`src/rtl/adc_pkg.sv`:
```
// Shared types and sizing helpers for the serial ADC reader.
// The defaults match an MCP3201-style 12-bit converter with three lead bits.
package adc_pkg;

  typedef enum logic [1:0] {
    IDLE,
    SETUP,
    SHIFT,
    HOLD
  } state_t;

  localparam int DEF_LEAD_BITS  = 3;
  localparam int DEF_DATA_WIDTH = 12;
  localparam int FRAME_BITS     = DEF_LEAD_BITS + DEF_DATA_WIDTH;
  localparam int BIT_CNT_W      = $clog2(FRAME_BITS + 1);

  function automatic int bit_cnt_width(input int frame_bits);
    return $clog2(frame_bits + 1);
  endfunction

endpackage

```
`src/rtl/spi_tick_gen.sv`:
```
// Half-period tick generator for an SPI master clock.
// It emits a one-cycle tick every CLK_DIV clocks; clr restarts the count.
module spi_tick_gen #(
  parameter int CLK_DIV = 4
) (
  input  logic clk,
  input  logic rst,
  input  logic clr,
  output logic tick
);

  localparam int CW = $clog2(CLK_DIV);

  logic [CW-1:0] count;

  assign tick = (count == CW'(CLK_DIV - 1));

  always_ff @(posedge clk) begin
    if (rst || clr) begin
      count <= '0;
    end else if (tick) begin
      count <= '0;
    end else begin
      count <= count + 1'b1;
    end
  end

endmodule

```
`src/rtl/adc_reader.sv`:
```
// SPI master that reads one conversion word per frame from a serial ADC.
// The word is clocked in MSB first after the lead and null bits.
module adc_reader
  import adc_pkg::*;
#(
  parameter int CLK_DIV     = 4,
  parameter int LEAD_BITS   = DEF_LEAD_BITS,
  parameter int DATA_WIDTH  = DEF_DATA_WIDTH,
  parameter int HOLD_HALVES = 2
) (
  input  logic                  clk,
  input  logic                  rst,
  input  logic                  start,
  input  logic                  auto_en,
  input  logic                  ADC_DOUT,
  output logic                  ADC_CSB,
  output logic                  ADC_SCLK,
  output logic [DATA_WIDTH-1:0] data,
  output logic                  valid,
  output logic                  busy,
  output logic                  null_err
);

  localparam int FRAME_LEN = LEAD_BITS + DATA_WIDTH;
  localparam int CNT_W     = bit_cnt_width(FRAME_LEN);
  localparam int HALF_W    = $clog2(HOLD_HALVES + 2);

  state_t                 state, state_nxt;
  logic [FRAME_LEN-1:0]   shreg, shreg_nxt;
  logic [CNT_W-1:0]       bit_cnt, bit_cnt_nxt;
  logic [HALF_W-1:0]      half_cnt, half_nxt;
  logic                   csb_nxt, sclk_nxt, busy_nxt, valid_nxt, null_nxt;
  logic [DATA_WIDTH-1:0]  data_nxt;
  logic                   tick;
  logic                   rise;

  spi_tick_gen #(
    .CLK_DIV(CLK_DIV)
  ) u_tick (
    .clk (clk),
    .rst (rst),
    .clr (state == IDLE),
    .tick(tick)
  );

  // Every cycle that drives SCLK low-to-high also samples the ADC output.
  assign rise = tick && ((state == SETUP) || ((state == SHIFT) && !ADC_SCLK));

  always_comb begin
    state_nxt   = state;
    csb_nxt     = ADC_CSB;
    sclk_nxt    = ADC_SCLK;
    busy_nxt    = busy;
    valid_nxt   = 1'b0;
    data_nxt    = data;
    null_nxt    = null_err;
    shreg_nxt   = shreg;
    bit_cnt_nxt = bit_cnt;
    half_nxt    = half_cnt;

    unique case (state)
      IDLE: begin
        csb_nxt  = 1'b1;
        sclk_nxt = 1'b0;
        busy_nxt = 1'b0;
        if (start || auto_en) begin
          state_nxt   = SETUP;
          csb_nxt     = 1'b0;
          busy_nxt    = 1'b1;
          bit_cnt_nxt = '0;
          half_nxt    = '0;
        end
      end
      SETUP: begin
        if (tick) begin
          state_nxt = SHIFT;
          sclk_nxt  = 1'b1;
        end
      end
      SHIFT: begin
        if (tick) begin
          if (!ADC_SCLK) begin
            sclk_nxt = 1'b1;
          end else if (bit_cnt != CNT_W'(FRAME_LEN)) begin
            sclk_nxt = 1'b0;
          end else if (half_cnt == '0) begin
            // Last rising edge: keep SCLK high one extra half-period.
            half_nxt = HALF_W'(1);
          end else begin
            state_nxt = HOLD;
            sclk_nxt  = 1'b0;
            csb_nxt   = 1'b1;
            half_nxt  = '0;
            data_nxt  = shreg[DATA_WIDTH-1:0];
            valid_nxt = 1'b1;
          end
        end
      end
      HOLD: begin
        if (tick) begin
          if (half_cnt == HALF_W'(HOLD_HALVES - 1)) begin
            state_nxt = IDLE;
            busy_nxt  = 1'b0;
            half_nxt  = '0;
          end else begin
            half_nxt = half_cnt + 1'b1;
          end
        end
      end
      default: state_nxt = IDLE;
    endcase

    if (rise) begin
      shreg_nxt   = {shreg[FRAME_LEN-2:0], ADC_DOUT};
      bit_cnt_nxt = bit_cnt + 1'b1;
      if ((bit_cnt == CNT_W'(LEAD_BITS - 1)) && ADC_DOUT) begin
        null_nxt = 1'b1;
      end
    end
  end

  always_ff @(posedge clk) begin
    if (rst) begin
      state    <= IDLE;
      ADC_CSB  <= 1'b1;
      ADC_SCLK <= 1'b0;
      busy     <= 1'b0;
      valid    <= 1'b0;
      data     <= '0;
      null_err <= 1'b0;
      shreg    <= '0;
      bit_cnt  <= '0;
      half_cnt <= '0;
    end else begin
      state    <= state_nxt;
      ADC_CSB  <= csb_nxt;
      ADC_SCLK <= sclk_nxt;
      busy     <= busy_nxt;
      valid    <= valid_nxt;
      data     <= data_nxt;
      null_err <= null_nxt;
      shreg    <= shreg_nxt;
      bit_cnt  <= bit_cnt_nxt;
      half_cnt <= half_nxt;
    end
  end

endmodule

```
`config.mk`:
```
export PLATFORM = ihp-sg13g2
export DESIGN_NAME = adc_reader
export DESIGN_NICKNAME = d
export VERILOG_FILES = /design/src/rtl/adc_pkg.sv /design/src/rtl/spi_tick_gen.sv /design/src/rtl/adc_reader.sv
export SDC_FILE = /design/constraint.sdc
export NUM_CORES = 1
export LEC_CHECK = 0
export ABC_AREA = 1
export BUFFER_PORTS_ARGS = -buffer_cell sg13g2_buf_1
export CAP_MARGIN = 20
export CORE_MARGIN = 22
export CORE_UTILIZATION = 57
export CTS_CLUSTER_DIAMETER = 80
export DETAILED_ROUTE_END_ITERATION = 12
export GPL_ROUTABILITY_DRIVEN = 0
export PLACE_DENSITY = 0.79
export SYNTH_ARGS = -nofsm -noshare
export SYNTH_HDL_FRONTEND = slang
export SYNTH_SLANG_ARGS = --single-unit
```
`constraint.sdc`:
```
create_clock -name clk -period 1.45 [get_ports clk]
set_clock_uncertainty 0.2 [all_clocks]
set_input_delay 0 -clock clk [delete_from_list [all_inputs] [get_ports clk]]
set_output_delay 0 -clock clk [all_outputs]
set_load 0.005 [all_outputs]
```
==> results of run 1 <==
[per-stage QoR]
| stage | setup WS (ns) | instances | cell area [um2] |
|---|---|---|---|
| after floorplan | 0.287 | 255 | 3640 |
| after global placement | 0.129 | 281 | 3780 |
| after detailed placement | 0.0870 | 281 | 3780 |
| after CTS | 0.0728 | 296 | 4000 |
| after global routing | 0.00465 | 300 | 4040 |
| final | 0.101 | 300 | 4040 |
[flip-flops by register name, summed over array words and instances, names as in the netlist]
| signal | cells |
|---|---|
| busy | 1 |
| ADC_SCLK | 1 |
| state | 2 |
| shreg | 12 |
| ADC_CSB | 1 |
| valid | 1 |
| half_cnt | 2 |
| null_err | 1 |
| u_tick.count | 2 |
| bit_cnt | 4 |
| data | 12 |
[where the power goes]
group / internal (W) / total, W / switching, W
Sequential: 0.00158 / 0.00163 / 0.0000505
Combinational: 0.000176 / 0.000444 / 0.000268
Clock: 0.000229 / 0.000455 / 0.000226
[logic make-up after synthesis]
group / share of synthesized area (%)
compound gates: 16.7
other cells: 0.216
buf+inv: 9.06
simple gates: 17.2
flops: 56.8
[worst paths after layout]
path / from / endpoint / slack (ns) / cells after the start
min: start / state[0] / 0.03 / 8
min reg2reg: u_tick.count[0] / u_tick.count[0] / 0.08 / 1
max reg2reg: state[0] / busy / 0.10 / 5
max: state[0] / busy / 0.10 / 5
[placed cells by master (no fill, tap or decap)]
| cell type | instances |
|---|---|
| dfrbpq_1 | 39 |
| tiehi | 39 |
| buf_1 | 35 |
| inv_1 | 34 |
| a21oi_1 | 34 |
| o21ai_1 | 28 |
| nand2_1 | 24 |
| nor2_1 | 22 |
| buf_4 | 9 |
| nand3_1 | 8 |
| nor3_1 | 5 |
| dlygate4sd3_1 | 5 |
| nand2_2 | 4 |
| nor2b_1 | 4 |
| buf_2 | 3 |
| nand2b_1 | 2 |
| inv_2 | 1 |
| nor2_2 | 1 |
| inv_4 | 1 |
| nor2b_2 | 1 |
| nand2b_2 | 1 |
[final cells by class]
| type | instances | area [um2] |
|---|---|---|
| Clock buffer | 9 | 131 |
| Clock inverter | 1 | 5.44 |
| Fill cell | 298 | 1730 |
| Inverter | 35 | 198 |
| Multi-Input combinational cell | 134 | 1150 |
| Sequential cell | 39 | 1910 |
| Tie cell | 39 | 283 |
| Timing Repair Buffer | 43 | 363 |
[routing by layer]
layer   vias up  track usage (%)  routed length [um]  share of wire (%)
Metal5        -                0                   0                  0
Metal3       31             7.88                2150                 40
Metal4        0                0                 161                3.0
Metal1      852                -                   -                  -
Metal2      632             15.1                3000                 57
[timing repair]
| item | in CTS | in global routing |
|---|---|---|
| hold endpoints to repair | 7 | 0 |
| hold buffers | 5 | 0 |
| setup endpoints to repair | 0 | 17 |
| setup buffers | 0 | 4 |
| resized for setup | 0 | 4 |
[worst max-delay path, delay by kind of cell (launching register included)]
| family | cells | cell delay [ns] |
|---|---|---|
| AOI/OAI and AO/OA | 1 | 0.09 |
| buffers and inverters | 2 | 0.48 |
| DFF | 1 | 0.25 |
| and+or+nand+nor | 2 | 0.21 |
==> results.md, run 1 <==
- Vias in the first global route: 1573
- I/O pin count: 22
- Slowest stage delay, CP: 0.38 ns
- Sequential-to-total area share from yosys stat: 56.8%
- Max Cap Viol: 0
- Drt total wl: 5.31 mm
- PwrDens: 626 nW/um2
- Top post-synthesis cells by count: 39 x dfrbpq_1, 34 x a21oi_1, 33 x inv_1
- Initial antenna violation count: 0
- Largest net degree at the start of global routing: 9
- Worst min path class: in2reg
- Top post-synthesis cells by area: dfrbpq_1 57%, a21oi_1 9.2%, o21ai_1 7.6%
- Bufs on Longest Clock Path: 2
- Top cell type's share of synthesized area: 56.8%
- Nets: 306
- Total die area: 14600 um2
- Share of post-route cells with drive strength above 1: 7.00%
- Grt ovf: 0
- Syn Inst Count: 217
- Status: completed
- Setup TNS: 0 ns
- Total Power: 0.00253 W
- Tmin final: 1.35 ns
- Via count: 1515
- Remaining DRCs: 0
- Ys flop type: dfrbpq_1
- Critical Path Start Type: register
- IO buf count: 21
- CTS Buf Count: 9
- Peak supply drop: 0.00509 V
- HPWL after DPL: 4.03 mm
- CTS H-Tree Depth: 3
- Clock root cell: buf_4
- Clk sinks: 39
- First-pass GRT wire length: 8.59 mm
- Cell type with the largest total area after synthesis: dfrbpq_1
- # diodes: 0
- Final Cycle Share: 93.0%
- Final setup viols: 0
- Clock tree from TritonCTS: built
- Syn_area_per_cell: 15.5 um2
- Final hold violation count: 0
- Clock slew at reported path FFs: 0.04 ns
- Hold slack: 0.0311 ns
- Count leader, synth: dfrbpq_1
- RSZ-0062 raised after global routing: false
- CORE AREA: 5770 um2
- Max-slew headroom: 92.0%
- Max-fanout violation count: 0
- Crit-path cells: nor2_1 > inv_1 > nand3_1 > a21oi_1 > dlygate4sd3_1
- Worst Tran Pin Value: 0.200 ns
- Crit path kind: reg2reg
- Static leakage: 123 nW
- Worst-Skew Late Latency: 0.22 ns
- Final Slew Violations: 0
- DR WL/cell: 17.7 um
- Tap Count: 0
- Layout area overhead: 20.1%
- Flops & latches, synth: 39
- Crit path max fanout: 6
- Drt pass-1 iters: 4
- Die Height: 121 um
- Initial Util: 58.3%
- CP required: 1.35 ns
- Gr usage total: 5.52%
- Initial DRC count: 64
- Rows: 20
- Crit path max-delay cell type: dlygate4sd3_1
- Critical Path End Type: register
- Synth warn: 1
- Achievable Freq: 741 MHz
- Crit path DAT: 1.25 ns
- Drt via density: 5.05
- Die Wd: 121 um
- Yosys cell types: 20
- Post-Syn Area: 3360 um2
- Final ANT Viol Nets: 0
- Final design utilization: 70.0%
Note: power is estimated with default switching activity, not from simulation.
==> inputs of run 2 (changes only) <==
--- a/config.mk
+++ b/config.mk
@@ -8,8 +8,10 @@
 export ABC_AREA = 1
 export BUFFER_PORTS_ARGS = -buffer_cell sg13g2_buf_1
 export CAP_MARGIN = 20
+export CELL_PAD_IN_SITES_DETAIL_PLACEMENT = 1
+export CELL_PAD_IN_SITES_GLOBAL_PLACEMENT = 2
 export CORE_MARGIN = 22
-export CORE_UTILIZATION = 57
+export CORE_UTILIZATION = 38
 export CTS_CLUSTER_DIAMETER = 80
 export DETAILED_ROUTE_END_ITERATION = 12
 export GPL_ROUTABILITY_DRIVEN = 0
==> run 2 against run 1 <==
Routed wire length grew 8.6%. Utilization fell by 23 points. Combinational power down 0.9%. Critical path depth is 3 higher. Sequential power about the same.
==> results.md, run 2 (synthesized netlist as in run 1, its figures left out) <==
- Final Cycle Share: 92.7% (was 93.0%)
- Critical Path Start Type: register (unchanged)
- I/O pin count: 22 (unchanged)
- DR WL/cell: 19.4 um (was 17.7 um)
- CORE AREA: 8490 um2 (was 5770 um2)
- Tap Count: 0 (unchanged)
- Design Area, Final: 4020 um2 (was 4040 um2)
- Rows: 24 (was 20)
- RSZ-0062 raised after global routing: false (unchanged)
- Register Area: 1910 um2 (unchanged)
- Clock slew at reported path FFs: 0.04 ns (about the same)
- Via count: 1512 (was 1515)
- Biggest regs: data x12, shreg x12, bit_cnt x4 (unchanged)
- Max Cap Viol: 0 (unchanged)
- Final ANT Viol Nets: 0 (unchanged)
- HPWL after DPL: 4.42 mm (was 4.03 mm)
- Initial DRC count: 79 (was 64)
- Gr usage total: 4.52% (was 5.52%)
- Drt pass-1 iters: 4 (unchanged)
- Initial antenna violation count: 0 (unchanged)
- Final hold violation count: 0 (unchanged)
- Most frequent cells in the layout: 39 x dfrbpq_1, 39 x tiehi, 34 x a21oi_1 (was 39 x dfrbpq_1, 39 x tiehi, 35 x buf_1)
- Share of post-route cells with drive strength above 1: 8.08% (was 7.00%)
- Max-fanout violation count: 0 (unchanged)
- Crit path DAT: 1.26 ns (was 1.25 ns)
- Tmin final: 1.34 ns (was 1.35 ns)
- Die Height: 138 um (was 121 um)
- Bufs on Longest Clock Path: 2 (unchanged)
- Total die area: 19100 um2 (was 14600 um2)
- Area of the multi-input gates: 1150 um2 (about the same)
- Layout area overhead: 19.5% (was 20.1%)
- Static leakage: 261 nW (was 123 nW)
- Status: completed (unchanged)
- Clk sinks: 39 (unchanged)
- PwrDens: 630 nW/um2 (was 626 nW/um2)
- Drt via density: 5.09 (was 5.05)
- Critical Path End Type: register (unchanged)
- FILL cells: 637 (was 298)
- Crit path max fanout: 8 (was 6)
- Vias in the first global route: 1695 (was 1573)
- IO buf count: 21 (unchanged)
- Worst-Skew Late Latency: 0.23 ns (was 0.22 ns)
- Final worst setup slack: 0.105 ns (was 0.101 ns)
- Worst Tran Pin Value: 0.194 ns (was 0.200 ns)
- Clock tree from TritonCTS: built (unchanged)
- Largest net degree at the start of global routing: 9 (unchanged)
- First-pass GRT wire length: 9.55 mm (was 8.59 mm)
- Placed cell areas: 3800 um2 (was 3780 um2)
- Final setup viols: 0 (unchanged)
- Remaining DRCs: 0 (unchanged)
- Worst min path class: reg2reg (was in2reg)
- Drt total wl: 5.77 mm (was 5.31 mm)
- Max-slew headroom: 92.3% (was 92.0%)
- Place WS: 0.0669 ns (was 0.0870 ns)
- CTS H-Tree Depth: 3 (unchanged)
- Nets: 303 (was 306)
- CP required: 1.36 ns (was 1.35 ns)
- Crit path kind: reg2reg (unchanged)
- Achievable Freq: 744 MHz (was 741 MHz)
- Final Slew Violations: 0 (unchanged)
- CTS Buf Count: 9 (unchanged)
- Setup TNS: 0 ns (unchanged)
- Die Wd: 138 um (was 121 um)
- Clock root cell: buf_4 (unchanged)
- # diodes: 0 (unchanged)
- Grt ovf: 0 (unchanged)
- Initial Util: 39.6% (was 58.3%)
- Peak supply drop: 0.00606 V (was 0.00509 V)
[run 2: cell types whose count changed in the layout (fill, tap and decap cells not counted), sizes merged]
| cell | delta |
|---|---|
| buf | -2 |
| dlygate4sd3 | -1 |
[run 2: cell type report]
class                           instances  share of cell area [%]
Sequential cell                        39                    47.5
Multi-Input combinational cell        134                    28.6
Timing Repair Buffer                   40                    8.49
Tie cell                               39                    7.04
Inverter                               35                    4.97
Clock buffer                            9                    3.25
Clock inverter                          1                   0.135
[run 2: worst max-delay path: stages (launching register included)]
cell and delay (ns):
dfrbpq_1 0.22, nand2_2 0.08, nor2b_2 0.09, nand3_1 0.13
nand2b_1 0.13, buf_2 0.12, buf_4 0.10, o21ai_1 0.10
a21oi_1 0.05
[run 2: power breakdown]
group | internal (W) | switching (W) | total (W)
Sequential | 0.00158 | 0.0000456 | 0.00162
Clock | 0.000229 | 0.000239 | 0.000468
Combinational | 0.000171 | 0.000269 | 0.000440
[run 2: layer usage]
layer	wire length, um	GRT usage [%]	vias to the layer above
Metal3	2840	7.54	7
Metal5	0	0	-
Metal2	2910	10.9	659
Metal1	-	-	846
Metal4	25	0	0
[run 2: final timing paths]
check        startpoint  endpoint  slack [ns]  cells after the start
max          bit_cnt[0]   data[7]        0.11                      8
min             data[2]   data[2]        0.09                      2
max reg2reg  bit_cnt[0]   data[7]        0.11                      8
min reg2reg     data[2]   data[2]        0.09                      2
[run 2: what timing repair did]
item / 4_1_cts / 5_1_grt
setup buffers: 0 / 1
endpoints found under the hold margin: 13 / 1
hold buffers: 4 / 1
endpoints found under the setup margin: 0 / 16
gates resized for setup: 0 / 4
[run 2: stage by stage]
stage                     power, W  hold slack (ns)  util, %  std cells
final                      0.00253           0.0856     47.3        297
after global routing       0.00267            0.111     47.3        297
after CTS                  0.00255           0.0909     47.1        296
after detailed placement   0.00207           0.0318     44.7        282
after global placement     0.00207           0.0245     44.7        282
after floorplan            0.00196           -0.147        -        255
==> inputs of run 3 (changes only) <==
--- a/config.mk
+++ b/config.mk
@@ -10,11 +10,12 @@
 export CAP_MARGIN = 20
 export CELL_PAD_IN_SITES_DETAIL_PLACEMENT = 1
 export CELL_PAD_IN_SITES_GLOBAL_PLACEMENT = 2
-export CORE_MARGIN = 22
+export CORE_MARGIN = 20
 export CORE_UTILIZATION = 38
 export CTS_CLUSTER_DIAMETER = 80
 export DETAILED_ROUTE_END_ITERATION = 12
 export GPL_ROUTABILITY_DRIVEN = 0
+export GPL_TIMING_DRIVEN = 0
 export PLACE_DENSITY = 0.79
 export SYNTH_ARGS = -nofsm -noshare
 export SYNTH_HDL_FRONTEND = slang
==> constraint.sdc (replaced) <==
create_clock -name clk -period 1.4 [get_ports clk]
set_clock_uncertainty 0.2 [all_clocks]
set_input_delay 0 -clock clk [delete_from_list [all_inputs] [get_ports clk]]
set_output_delay 0 -clock clk [all_outputs]
set_load 0.005 [all_outputs]
==> run 3 against run 2 <==
Global-route usage grew 0.60 points. Sequential power up 4%. Cell area rose by 5.7%. Critical endpoint is now data[10].
==> results.md, run 3 (synthesized netlist as in run 1, its figures left out) <==
- Largest net degree at the start of global routing: 9 (unchanged)
- Crit path kind: reg2reg (unchanged)
- Biggest regs: data x12, shreg x12, bit_cnt x4 (unchanged)
- Critical Path Start Type: register (unchanged)
- Drt pass-1 iters: 4 (unchanged)
- Max Cap Viol: 0 (unchanged)
- Layout area overhead: 26.3% (was 19.5%)
- Final Cycle Share: 93.7% (was 92.7%)
- Drt via density: 5.00 (was 5.09)
- Slowest stage delay, CP: 0.21 ns (was 0.22 ns)
- Hold endpoint: u_tick.count[0] (was data[2])
- Critical Path Most Common Cell: buf_8
- Most frequent cells in the layout: 39 x tiehi, 38 x buf_1, 35 x dfrbpq_1 (was 39 x dfrbpq_1, 39 x tiehi, 34 x a21oi_1)
- Reg-to-reg endpoint: data[10] (was data[7])
- Tap Count: 0 (unchanged)
- IO buf count: 21 (unchanged)
- Max-fanout violation count: 0 (unchanged)
- Bufs on Longest Clock Path: 2 (unchanged)
- Drt total wl: 6.28 mm (was 5.77 mm)
- Crit-path cells: nand2_2 > nor2b_2 > nand3_1 > nand2b_2 > buf_8 > buf_8 > buf_8 > o21ai_1 > a21oi_1 (was nand2_2 > nor2b_2 > nand3_1 > nand2b_1 > buf_2 > buf_4 > o21ai_1 > a21oi_1)
- Die Height: 134 um (was 138 um)
- Initial Util: 39.6% (unchanged)
- Via count: 1560 (was 1512)
- DR WL/cell: 20.1 um (was 19.4 um)
- Min-delay src: u_tick.count[0] (was data[2])
- Remaining DRCs: 0 (unchanged)
- Worst-Skew Late Latency: 0.21 ns (was 0.23 ns)
- Peak supply drop: 0.00572 V (was 0.00606 V)
- Die Wd: 134 um (was 138 um)
- PwrDens: 627 nW/um2 (was 630 nW/um2)
- Placed cell areas: 3840 um2 (was 3800 um2)
- Clock tree from TritonCTS: built (unchanged)
- Clock root cell: buf_4 (unchanged)
- Design Area, Final: 4250 um2 (was 4020 um2)
- Hold path cells: 1 (was 2)
- CP required: 1.30 ns (was 1.36 ns)
- Reg-to-Reg Start: bit_cnt[1] (was bit_cnt[0])
- Static leakage: 252 nW (was 261 nW)
- Clk sinks: 39 (unchanged)
- # diodes: 0 (unchanged)
- Crit path max fanout: 8 (unchanged)
- HPWL after DPL: 4.74 mm (was 4.42 mm)
- CTS Buf Count: 9 (unchanged)
- I/O pin count: 22 (unchanged)
- Max-slew headroom: 92.2% (was 92.3%)
- Vias in the first global route: 1755 (was 1695)
- Clock slew at reported path FFs: 0.04 ns (about the same)
- Achievable Freq: 762 MHz (was 744 MHz)
- Hold slack: 0.0696 ns (was 0.0856 ns)
- Initial DRC count: 39 (was 79)
- Crit path DAT: 1.21 ns (was 1.26 ns)
- Initial antenna violation count: 0 (unchanged)
- Grt ovf: 0 (unchanged)
- CTS H-Tree Depth: 3 (unchanged)
- Final setup viols: 0 (unchanged)
- Crit path max-delay cell type: dfrbpq_2 (was dfrbpq_1)
- R2R Setup Slk: 0.09 ns (was 0.11 ns)
- Tmin final: 1.31 ns (was 1.34 ns)
- Status: completed (unchanged)
- Rows: 24 (unchanged)
- Nets: 318 (was 303)
- Worst min path class: reg2reg (unchanged)
- Final ANT Viol Nets: 0 (unchanged)
- Gr usage total: 5.12% (was 4.52%)
- FILL cells: 617 (was 637)
- Critical Path End Type: register (unchanged)
- Reg2reg path depth: 9 (was 8)
- Share of post-route cells with drive strength above 1: 12.5% (was 8.08%)
- Total die area: 18000 um2 (was 19100 um2)
- Final hold violation count: 0 (unchanged)
- Worst Tran Pin Value: 0.196 ns (was 0.194 ns)
- CORE AREA: 8490 um2 (unchanged)
- Final Slew Violations: 0 (unchanged)
- Most common cell after layout, fill and taps aside: tiehi
- First-pass GRT wire length: 10.2 mm (was 9.55 mm)
run 3: cell count changes in the layout (fill, tap and decap cells not counted), sizes merged:
cell	delta
dlygate4sd3	+1
buf	+14
run 3: worst max-delay path: cells and delay by family (launching register included):
kind	cells	cell delay (ns)
AOI/OAI and AO/OA	2	0.14
buffers and inverters	3	0.26
DFF	1	0.21
and+or+nand+nor	4	0.39
run 3: worst max path at each step:
stage / startpoint / to / slack (ns)
2_1_floorplan: bit_cnt[0] / data[1] / 0.24
3_3_place_gp: state[1] / data[9] / 0.09
3_5_place_dp: state[1] / null_err / -0.13
4_1_cts: state[1] / shreg[4] / 0.007
5_1_grt: bit_cnt[0] / half_cnt[0] / -0.007
6_report: bit_cnt[1] / data[10] / 0.09
run 3: area by class of cell:
type / instances / area (um2) / share of cell area, %
plain buffers: 8 / 116 / 2.73
flip-flops and latches: 39 / 1920 / 45.1
clock buffers: 9 / 131 / 3.07
repair buffers: 47 / 430 / 10.1
inverters: 35 / 203 / 4.78
multi-input cells: 134 / 1160 / 27.4
tie cells: 39 / 283 / 6.66
clock inverters: 1 / 5.44 / 0.128
run 3: metrics by stage:
stage	total power [W]	utilization, %	cells	setup TNS [ns]	setup slack, ns
4_1_cts	0.00268	48.5	303	0	0.00738
3_3_place_gp	0.00214	44.7	276	0	0.0890
6_report	0.00266	50.0	312	0	0.0885
5_1_grt	0.00282	50.0	312	-0.0198	-0.00661
3_5_place_dp	0.00215	45.3	283	-1.45	-0.131
2_1_floorplan	0.00203	-	255	0	0.237
run 3: power breakdown:
part / switching [W] / internal (W)
registers: 0.0000489 / 0.00164
logic: 0.000289 / 0.000204
clock network: 0.000243 / 0.000238
run 3: layer usage:
metal	global-route usage (%)	wire length (um)
Metal5	0	0
Metal4	0	10
Metal3	8.72	2940
Metal2	12.2	3330
run 3: timing repair:
action | 4_1_cts | 5_1_grt
pin swaps | 2 | 6
setup endpoints to repair | 21 | 25
hold buffers | 5 | 0
hold endpoints to repair | 7 | 0
setup buffers | 5 | 9
gates resized for setup | 8 | 14
